<file path="src/rtl/fifo_rr_scheduler.sv">
// fifo_rr_scheduler: round-robin mover from 4 FWFT input FIFOs
// to 4 output FIFOs, one word per cycle, honouring almost-full.
//
// Ports:
//   clk, reset_L     clock, synchronous active-low reset
//   enable           scheduling allowed (control FSM ACTIVE)
//   in_empty[4]      input FIFO empty flags
//   in_data[4*W]     FWFT head words, ch i at [i*W +: W]
//   out_almost_full  output FIFO almost-full flags
//   in_pop[4]        one-hot pop, combinational
//   out_push[4]      one-hot push, registered
//   out_data[W]      word for out_push, registered
//   sched_state[3]   one-hot IDLE/RUN/STALL
//   stall_count      saturating count of STALL cycles
module fifo_rr_scheduler #(
   parameter int WIDTH = 6,
   parameter int CNT_W = 8
) (
   input  logic               clk,
   input  logic               reset_L,
   input  logic               enable,
   input  logic [3:0]         in_empty,
   input  logic [4*WIDTH-1:0] in_data,
   input  logic [3:0]         out_almost_full,
   output logic [3:0]         in_pop,
   output logic [3:0]         out_push,
   output logic [WIDTH-1:0]   out_data,
   output logic [2:0]         sched_state,
   output logic [CNT_W-1:0]   stall_count
);

   typedef enum logic [2:0] {
      S_IDLE  = 3'b001,
      S_RUN   = 3'b010,
      S_STALL = 3'b100
   } state_t;

   state_t           state_q, state_d;
   logic [1:0]       rr_q, rr_d;
   logic [3:0]       push_q, push_d;
   logic [WIDTH-1:0] data_q, data_d;
   logic [CNT_W-1:0] cnt_q, cnt_d;

   logic [1:0] dest [4];
   logic [3:0] elig;
   logic       gnt_vld;
   logic [1:0] gnt;
   logic [1:0] idx;
   logic       idle_c;

   // Eligibility is gated by reset so no pop leaks out during reset.
   always_comb begin
      for (int i = 0; i < 4; i++) begin
         dest[i] = in_data[i*WIDTH+WIDTH-2 +: 2];
         elig[i] = reset_L & enable & ~in_empty[i]
                 & ~out_almost_full[dest[i]];
      end
   end

   // Scan from the channel after the last winner; 2-bit wrap.
   always_comb begin
      gnt_vld = 1'b0;
      gnt     = rr_q;
      idx     = rr_q;
      for (int k = 1; k <= 4; k++) begin
         idx = rr_q + 2'(k);
         if (!gnt_vld && elig[idx]) begin
            gnt_vld = 1'b1;
            gnt     = idx;
         end
      end
   end

   assign in_pop = gnt_vld ? (4'b0001 << gnt) : 4'b0000;

   always_comb begin
      push_d = 4'b0000;
      data_d = data_q;
      rr_d   = rr_q;
      if (gnt_vld) begin
         push_d = 4'b0001 << dest[gnt];
         data_d = in_data[gnt*WIDTH +: WIDTH];
         rr_d   = gnt;
      end
   end

   assign idle_c = ~enable | (&in_empty);

   always_comb begin
      state_d = state_q;
      cnt_d   = cnt_q;
      if (idle_c) begin
         state_d = S_IDLE;
      end else if (gnt_vld) begin
         state_d = S_RUN;
      end else begin
         state_d = S_STALL;
      end
      if (state_d == S_STALL && cnt_q != '1) begin
         cnt_d = cnt_q + 1'b1;
      end
   end

   always_ff @(posedge clk) begin
      if (!reset_L) begin
         state_q <= S_IDLE;
         rr_q    <= 2'd3;
         push_q  <= 4'b0000;
         data_q  <= '0;
         cnt_q   <= '0;
      end else begin
         state_q <= state_d;
         rr_q    <= rr_d;
         push_q  <= push_d;
         data_q  <= data_d;
         cnt_q   <= cnt_d;
      end
   end

   assign out_push    = push_q;
   assign out_data    = data_q;
   assign sched_state = state_q;
   assign stall_count = cnt_q;

endmodule

</file>
<file path="config.mk">
export PLATFORM = asap7
export DESIGN_NAME = fifo_rr_scheduler
export DESIGN_NICKNAME = d
export VERILOG_FILES = /design/src/rtl/fifo_rr_scheduler.sv
export SDC_FILE = /design/constraint.sdc
export NUM_CORES = 1
export LEC_CHECK = 0
export ABC_AREA = 1
export BUFFER_PORTS_ARGS = -buffer_cell BUFx3_ASAP7_75t_R
export CAP_MARGIN = 40
export CORE_MARGIN = 1.2
export CORE_UTILIZATION = 54
export CORNER = TC
export DETAILED_ROUTE_END_ITERATION = 16
export PLACE_DENSITY = 0.82
export SKIP_CTS_REPAIR_TIMING = 1
export SYNTH_ARGS = -nofsm -noshare
export SYNTH_HDL_FRONTEND = slang
export SYNTH_SLANG_ARGS = --single-unit
</file>
<file path="constraint.sdc">
# times in ps, capacitances in fF
create_clock -name clk -period 410 [get_ports clk]
set_input_delay 20.5 -clock clk [delete_from_list [all_inputs] [get_ports clk]]
set_output_delay 20.5 -clock clk [all_outputs]
set_load 10 [all_outputs]
</file>
# --- Word level (Yosys, flattened, before mapping) ---
# Cells that the tools add are included.
totals:
  regBits: 23
  out_inout_bits: 25
  inputBits: 35
  word_cells: 83
classes:
  n_bitwise: 20
  order_cmp: 9
  reduce_logical: 9
  mul: 1
  mux: 30
  n_addsub: 4
  shifts: 3
  n_eq_ne: 2
ops:
  columns: ["operator", "count"]
  rows:
  - ["< comparator 2 x 3 -> 1 bit (second input constant)", 8]
  - ["variable part select 24 x 6 -> 6 bit", 1]
  - ["binary-select mux 1 bit (select 2 bit)", 8]
  - ["2-to-1 mux 1 bit", 12]
  - ["2-to-1 mux 2 bit", 6]
  - ["AND 1 bit", 9]
  - ["inverter 1 bit", 9]
  - ["adder 8 x 1 -> 8 bit (second input constant)", 1]
  - ["!= test 8 bit (second input constant)", 1]
  - ["<< shifter 1 x 2 -> 4 bit (first input constant)", 2]
  - ["2-to-1 mux 3 bit", 2]
  - ["adder 2 bit (second input constant)", 2]
  - ["binary-select mux 2 bit (select 2 bit)", 1]
  - ["logical AND 1 bit", 4]
  - ["multiplier 2 x 2 -> 4 bit (second input constant)", 1]
  - ["2-to-1 mux 4 bit", 1]
  - ["AND reduction 4 bit", 1]
  - ["== test 3 bit (second input constant)", 1]
  - [">= comparator 3 bit (second input constant)", 1]
  - ["zero test 1 bit", 3]
  - ["inverter 2 -> 3 bit", 1]
  - ["adder 2 x 1 -> 2 bit (second input constant)", 1]
  - ["AND reduction 2 bit", 1]
  - ["OR 1 bit", 1]

# --- Logic depth before layout (Yosys ltp) ---
# Gate-level depths: netlist (run 1).
depth:
  word_depth: 21
  depth_mapped: 15
  depth_no_buf: 15

# --- Worst setup path after synthesis (run 1) ---
# Ideal clock, no wire load.
synth_path:
  kind: "reg-to-output"
  from: "register rr_q[0]"
  to: "output in_pop[0]"
  stages_incl_launch_ff: 11
  path_buffers: 2
  required_time_ps: 389.5
  arrival_time_ps: 346.0
  setup_slack_ps: 43.5
  cell_sequence: "DFFHQNx1 -> BUFx6f -> INVx2 -> AOI21x1 -> OAI21x1 -> NAND2x2 -> INVx1 -> AO21x1 -> AOI21x1 -> BUFx4f -> AND3x1"
synth_between:
  elab_chain_cells: 15
  elab_cells_between_ends: 27
  cone_classes: "add/sub: 3; shift: 1; mux: 17; reduce/logical: 6"
synth_lines:
  columns: ["element", "line_no", "text"]
  rows:
  - ["from (decl)", "39", "logic [1:0] rr_q, rr_d;"]
  - ["from (signal assigned)", "113", "rr_q <= rr_d;"]
  - ["adder 2 x 1 -> 2 bit", "66", "idx = rr_q + 2'(k);"]
  - ["binary-select mux 1 bit (select 2 bit)", "67", "if (!gnt_vld && elig[idx]) begin"]
  - ["2-to-1 mux 1 bit (not written as such)", "67", null]
  - ["2-to-1 mux 1 bit", "67", null]
  - ["zero test 1 bit", "67", null]
  - ["logical AND 1 bit", "67", null]
  - ["2-to-1 mux 1 bit", "67", null]
  - ["zero test 1 bit", "67", null]
  - ["logical AND 1 bit", "67", null]
  - ["2-to-1 mux 1 bit", "67", null]
  - ["zero test 1 bit", "67", null]
  - ["logical AND 1 bit", "67", null]
  - ["2-to-1 mux 2 bit", "67", null]
  - ["<< shifter 1 x 2 -> 4 bit", "74", "assign in_pop = gnt_vld ? (4'b0001 << gnt) : 4'b0000;"]
  - ["2-to-1 mux 4 bit (*)", "74", null]
  - ["to (decl)", "25", "output logic [3:0] in_pop,"]
# Mark *: on every way between the ends. The rest lies on a longest branch, timed or not. The select of a mux whose other input is x is not followed.

# --- Worst setup path after layout (run 1) ---
layout_path:
  from: "register rr_q[0]"
  to: "output in_pop[1]"
# The elaborated chain is that of the path after synthesis.

==> results of run 1 <==
-- placed cells by master, fill, tap and decap left out --
cell	instances
NOR2x2	5
NOR2x1	36
BUFx24	1
INVx2	3
XOR2x2	1
NAND2x1	24
NAND2x2	4
AND3x1	15
OAI21x1	44
BUFx2	10
AO21x1	4
BUFx3	72
AND2x2	6
DFFHQNx1	23
OA21x2	4
NAND3x1	2
AND4x1	1
INVx1	48
OR2x2	1
AOI211x1	8
OR3x1	8
NOR3x1	2
AOI21x1	16
INVx3	2
-- state kept, by name, indices dropped and copies added, names as in the netlist --
name	count
sched_state	3
out_data	6
stall_count	8
out_push	4
rr_q	2
-- final cells by class --
type | count | area, µm²
Multi-Input combinational cell | 181 | 19.2
Fill cell | 288 | 13.8
Timing Repair Buffer | 79 | 6.81
Sequential cell | 23 | 6.71
Inverter | 53 | 2.42
Tap cell | 52 | 1.52
Clock buffer | 4 | 0.656
-- where the power goes --
group          internal, mW  total [mW]  switching [mW]
registers             0.106       0.115         0.00938
clock network        0.0317      0.0536          0.0219
logic                 0.214       0.612           0.398
-- worst min path at each step --
| stage | from | end | cells past startpoint |
|---|---|---|---|
| floorplan | reset_L | sched_state[0] | 1 |
| global placement | reset_L | rr_q[1] | 2 |
| detailed placement | reset_L | rr_q[1] | 2 |
| CTS | reset_L | rr_q[1] | 2 |
| global route | enable | sched_state[0] | 4 |
| finish | in_data[18] | out_data[0] | 4 |
-- metrics by stage --
stage / hold WS [ps] / setup slack (ps)
4_1_cts: -14.0 / 0.803
5_1_grt: 0.125 / 1.56
3_3_place_gp: 48.7 / 44.4
3_5_place_dp: 48.5 / 37.4
6_report: 0.361 / 15.9
2_1_floorplan: 19.6 / 43.5
-- routing by layer --
layer | track usage | vias to the layer above | routed length [µm]
M4 | 0.0210 | 31 | 48
M2 | 0.163 | 1206 | 225
M1 | - | 996 | -
M7 | 0 | - | 0
M5 | 0.0300 | 0 | 31
M6 | 0 | 0 | 0
M3 | 0.152 | 125 | 285
-- worst min-delay path, stage by stage --
cell and delay, ps:
BUFx3 14, AND3x1 16, AOI211x1 12, OAI21x1 9
-- cell families after synthesis --
kind of cell / count (synthesis) / share of synthesized area
AO/OA/AOI/OAI: 76 / 0.314
XOR/XNOR: 1 / 0.00551
buffers and inverters: 60 / 0.109
flip-flops: 23 / 0.230
AND/OR/NAND/NOR: 104 / 0.341
==> flow_metrics.tcl, run 1 <==
set metrics [dict create \
    initial_core_util 0.569 \
    async_flop_share 0 \
    fin_util 0.730 \
    synth-seq-area-share 0.230 \
    path_buf_inv 2 \
    nNetsFinal 376 \
    ys_warn_count 1 \
    diodes 0 \
    wirelength_um 590 \
    fp.dieH_um 9.74 \
    gp_congestion 0.529 \
    synth_commonest_cells "INVx1 (48), OAI21x1 (44), NOR2x1 (36), NAND2x1 (24), DFFHQNx1 (23)" \
    synth_top_area_share 0.230 \
    post-dp-hpwl_um 510 \
    max_freq_ghz 2.54 \
    cpPeakStageDelay_ps 73 \
    crit_family "simple AND/OR/NAND/NOR gates" \
    avgSynthCellArea_um2 0.110 \
    tns_ps 0 \
    cp_max_fo 8 \
    crit_type "reg2out" \
    cts_tree "done" \
    grt_pass1_wl_um 992 \
    fin_crit_ps 394 \
    endpoint_kind "primary output" \
    ant_nets 0 \
    arrival_ps 374 \
    startpoint "rr_q[0]" \
    timing.rr.start "rr_q[0]" \
    yosysMostFrequentCell "INVx1" \
    cts_made_buffers 3 \
    peakVddDrop_v 0.00576 \
    coreArea_um2 51.2 \
    wl_per_cell_um 1.51 \
    cts_root_buf "BUFx2" \
    grt_setup_unrepaired "no" \
    synth_area_leaders "DFFHQNx1 (23%), OAI21x1 (18%), NOR2x1 (11%)" \
    via_per_inst 6.02 \
    ys_types 25 \
    syn_nets 299 \
    grtUsageTotal 0.0760 \
    vias 2358 \
    clock-sinks 23 \
    placed_area_um2 35.6 \
    required_ps 390 \
    layout-drive-gt1-share 0.321 \
    p_per_area_nw_per_um2 20900 \
    power.total_mw 0.781 \
    grt_max_degree 15 \
    dieArea_um2 94.9 \
    worst_setup_hold_path_clk_slew_ps 44 \
    relSlewSlack 0.806 \
    drt_pass1_iterations 2 \
    num_io_pins 60 \
    slowest_stage "DFFHQNx1" \
    drc 0 \
    r2r_cells 12 \
    worstMarginPinSlew_ps 62.1 \
    syn_to_final_growth_pct 28.3 \
    die_x_um 9.74 \
    first_global_vias 2329 \
    finalSetupViolations 0 \
    grt.overflow.total 0 \
    r2r_end "out_data[1]" \
    num_rows 26 \
    skew_ps 5.13 \
    hold_viol 0 \
    finalNonFillerCells 392 \
    port_buffers 59 \
    hp-class "in2reg" \
    ys.flop_type "DFFHQNx1" \
    place_inst 375 \
    endpoint "in_pop[1]" \
    synth_area_um2 29.1 \
    drt-initial-drc-count 25 \
    leakage_nw 30.7 \
    cp.depth 9 \
    maxCapViolCount 0 \
    final_area_um2 37.4 \
    syn_inst 264 \
    clk_latency_ps 50 \
    status "complete, no violations" \
    drv_slew 0 \
    finalCritPeriodShare 0.961 \
    synth_top_cell_by_area "DFFHQNx1" \
    htree_levels 1 \
    cp-start-kind "register" \
    ys_ff_latch 23 \
    path_cells "BUFx3, OAI21x1, AOI21x1, NOR2x1, OAI21x1, NOR2x2, NOR2x2, AND3x1, BUFx3" \
    reg2reg_slack_ps 33 \
    cts.path.max_buffers 2 \
]
Power figures use the tool's default switching activity.
==> inputs of run 2 (changes only) <==
ABC_AREA = not set   (was 1)
CORE_ASPECT_RATIO = 0.8   (was not set)
CORE_UTILIZATION = 52   (was 54)
CTS_CLUSTER_DIAMETER = 15   (was not set)
PLACE_DENSITY = 0.81   (was 0.82)
==> run 2 against run 1 <==
Critical path depth decreased by 2. Sequential power decreased by 32%. Global-route usage decreased by 0.22 points. Highest routed layer unchanged. Clock power decreased by 31%. Power decreased by 74%. Wire length decreased by 14%. Clock skew decreased by 1.3 ps. Die area decreased by 11%. Area after synthesis decreased by 18%. Largest power group unchanged. Non-clock buffer count decreased by 17.
==> flow_metrics.tcl, run 2 <==
set metrics [dict create \
    status "complete, no violations" \
    swShare 0.370 \
    cts.path.max_buffers 2 \
    initial_core_util 0.564 \
    worst_setup_hold_path_clk_slew_ps 38 \
    num_io_pins 60 \
    grtUsageTotal 0.0738 \
    vias 2048 \
    maxCapViolCount 0 \
    worstMarginPinSlew_ps 92.4 \
    via_per_inst 6.83 \
    port_buffers 59 \
    p_per_area_nw_per_um2 6690 \
    avgSynthCellArea_um2 0.118 \
    tns_ps 0 \
    gp_congestion 0.548 \
    startpoint "rr_q[1]" \
    drt-initial-drc-count 17 \
    dieArea_um2 84.8 \
    syn_to_final_growth_pct 25.0 \
    synth_area_leaders "DFFHQNx1 (28%), OA211x2 (8.7%), AND3x1 (6.2%)" \
    ys_warn_count 1 \
    diodes 0 \
    wl_per_cell_um 1.70 \
    finalCritPeriodShare 0.962 \
    crit_type "reg2out" \
    drt_pass1_iterations 4 \
    max_freq_ghz 2.54 \
    timing.rr.start "rr_q[1]" \
    synth_top_cell_by_area "DFFHQNx1" \
    mostFrequentLayoutCell "BUFx3" \
    grt_setup_unrepaired "no" \
    layout-drive-gt1-share 0.434 \
    htree_levels 1 \
    peakVddDrop_v 0.00231 \
    arrival_ps 374 \
    hp-class "in2reg" \
    leakage_nw 28.0 \
    clkPwrFrac 0.185 \
    drv_slew 0 \
    yosysMostFrequentCell "INVx1" \
    intPower_mw 0.126 \
    coreArea_um2 42.6 \
    nFillCells 264 \
    synth_top_area_share 0.279 \
    grt_max_degree 18 \
    min_from "enable" \
    synth-seq-area-share 0.279 \
    cts_root_buf "BUFx2" \
    drc 0 \
    grt.overflow.total 0 \
    comb_power_share 0.427 \
    ys_types 35 \
    first_global_vias 1854 \
    grt_pass1_wl_um 820 \
    nNetsFinal 294 \
    post-dp-hpwl_um 429 \
    ys_ff_latch 23 \
    async_flop_share 0 \
    p_seq_frac 0.388 \
    power.total_mw 0.201 \
    synth_area_um2 24.0 \
    holdWs_ps 7.99 \
    syn_inst 204 \
    cts_tree "done" \
    fin_crit_ps 394 \
    endpoint_kind "primary output" \
    cts_made_buffers 3 \
    finalNonFillerCells 300 \
    cp-start-kind "register" \
    required_ps 390 \
    fp.dieH_um 8.48 \
    synth_commonest_cells "INVx1 (34), DFFHQNx1 (23), OA211x2 (18), AND3x1 (17), NAND2x1 (13)" \
    hold_viol 0 \
    num_rows 21 \
    place_inst 295 \
    ys.flop_type "DFFHQNx1" \
    switchingPower_mw 0.0742 \
    die_x_um 10.0 \
    syn_nets 239 \
    layout_common_cells "BUFx3 (61), INVx1 (34), DFFHQNx1 (23)" \
    skew_ps 3.84 \
    cp_max_fo 13 \
    wirelength_um 509 \
    clock-sinks 23 \
    largest_reg_flops 8 \
    finalSetupViolations 0 \
    ant_nets 0 \
    relSlewSlack 0.711 \
    clk_latency_ps 47 \
]
==> run 2: worst max-delay path, cell delays in order (launching register included) <==
cell	delay [ps]
DFFHQNx1	60
BUFx3	29
AND2x2	22
OA211x2	37
AOI211x1	46
OAI21x1	58
AND2x2	40
BUFx3	29
==> run 2: logic make-up (layout without fill, tap and decap cells) <==
kind of cell / count (synthesis) / in the layout / share of synthesized area
compound gates: 61 / 61 / 0.321
xor+xnor: 2 / 2 / 0.0140
buf+inv: 47 / 101 / 0.109
flops: 23 / 23 / 0.279
simple gates: 71 / 71 / 0.277
==> run 2: worst paths after layout <==
path	endpoint	slack [ps]	cells past startpoint
max	in_pop[3]	16	7
max reg2reg	out_push[3]	70	7
min	sched_state[0]	8	3
min reg2reg	stall_count[7]	57	1
==> run 2: power groups by stage <==
stage               Sequential [mW]  Combinational (mW)  Clock [mW]
floorplan                    0.0794              0.0666           0
finish                       0.0778              0.0857      0.0372
global route                 0.0781              0.0894      0.0389
CTS                          0.0778              0.0857      0.0374
detailed placement           0.0809              0.0855           0
global placement             0.0808              0.0854           0
==> run 2: routing by layer <==
layer	track usage	vias up	wire length, µm
M4	0.0244	31	54
M2	0.181	1050	214
M1	-	832	-
M3	0.125	135	207
M7	0	-	0
M5	0.0307	0	32
M6	0	0	0
==> run 2: through the flow <==
stage / utilization / worst slack (ps) / cell area [µm²]
finish: 0.705 / 15.7 / 30.0
global route: 0.705 / 1.85 / 30.0
CTS: 0.703 / 18.1 / 29.9
detailed placement: 0.693 / 70.4 / 29.5
global placement: 0.693 / 72.1 / 29.5
floorplan: - / 73.6 / 24.0
==> run 2: cell type report <==
class                   instances  area [µm²]  area share
multi-input cells             134        14.7       0.490
flip-flops and latches         23        6.71       0.224
repair buffers                 62        5.41       0.180
inverters                      35        1.55      0.0515
well taps                      42        1.22      0.0408
clock buffers                   4       0.423      0.0141
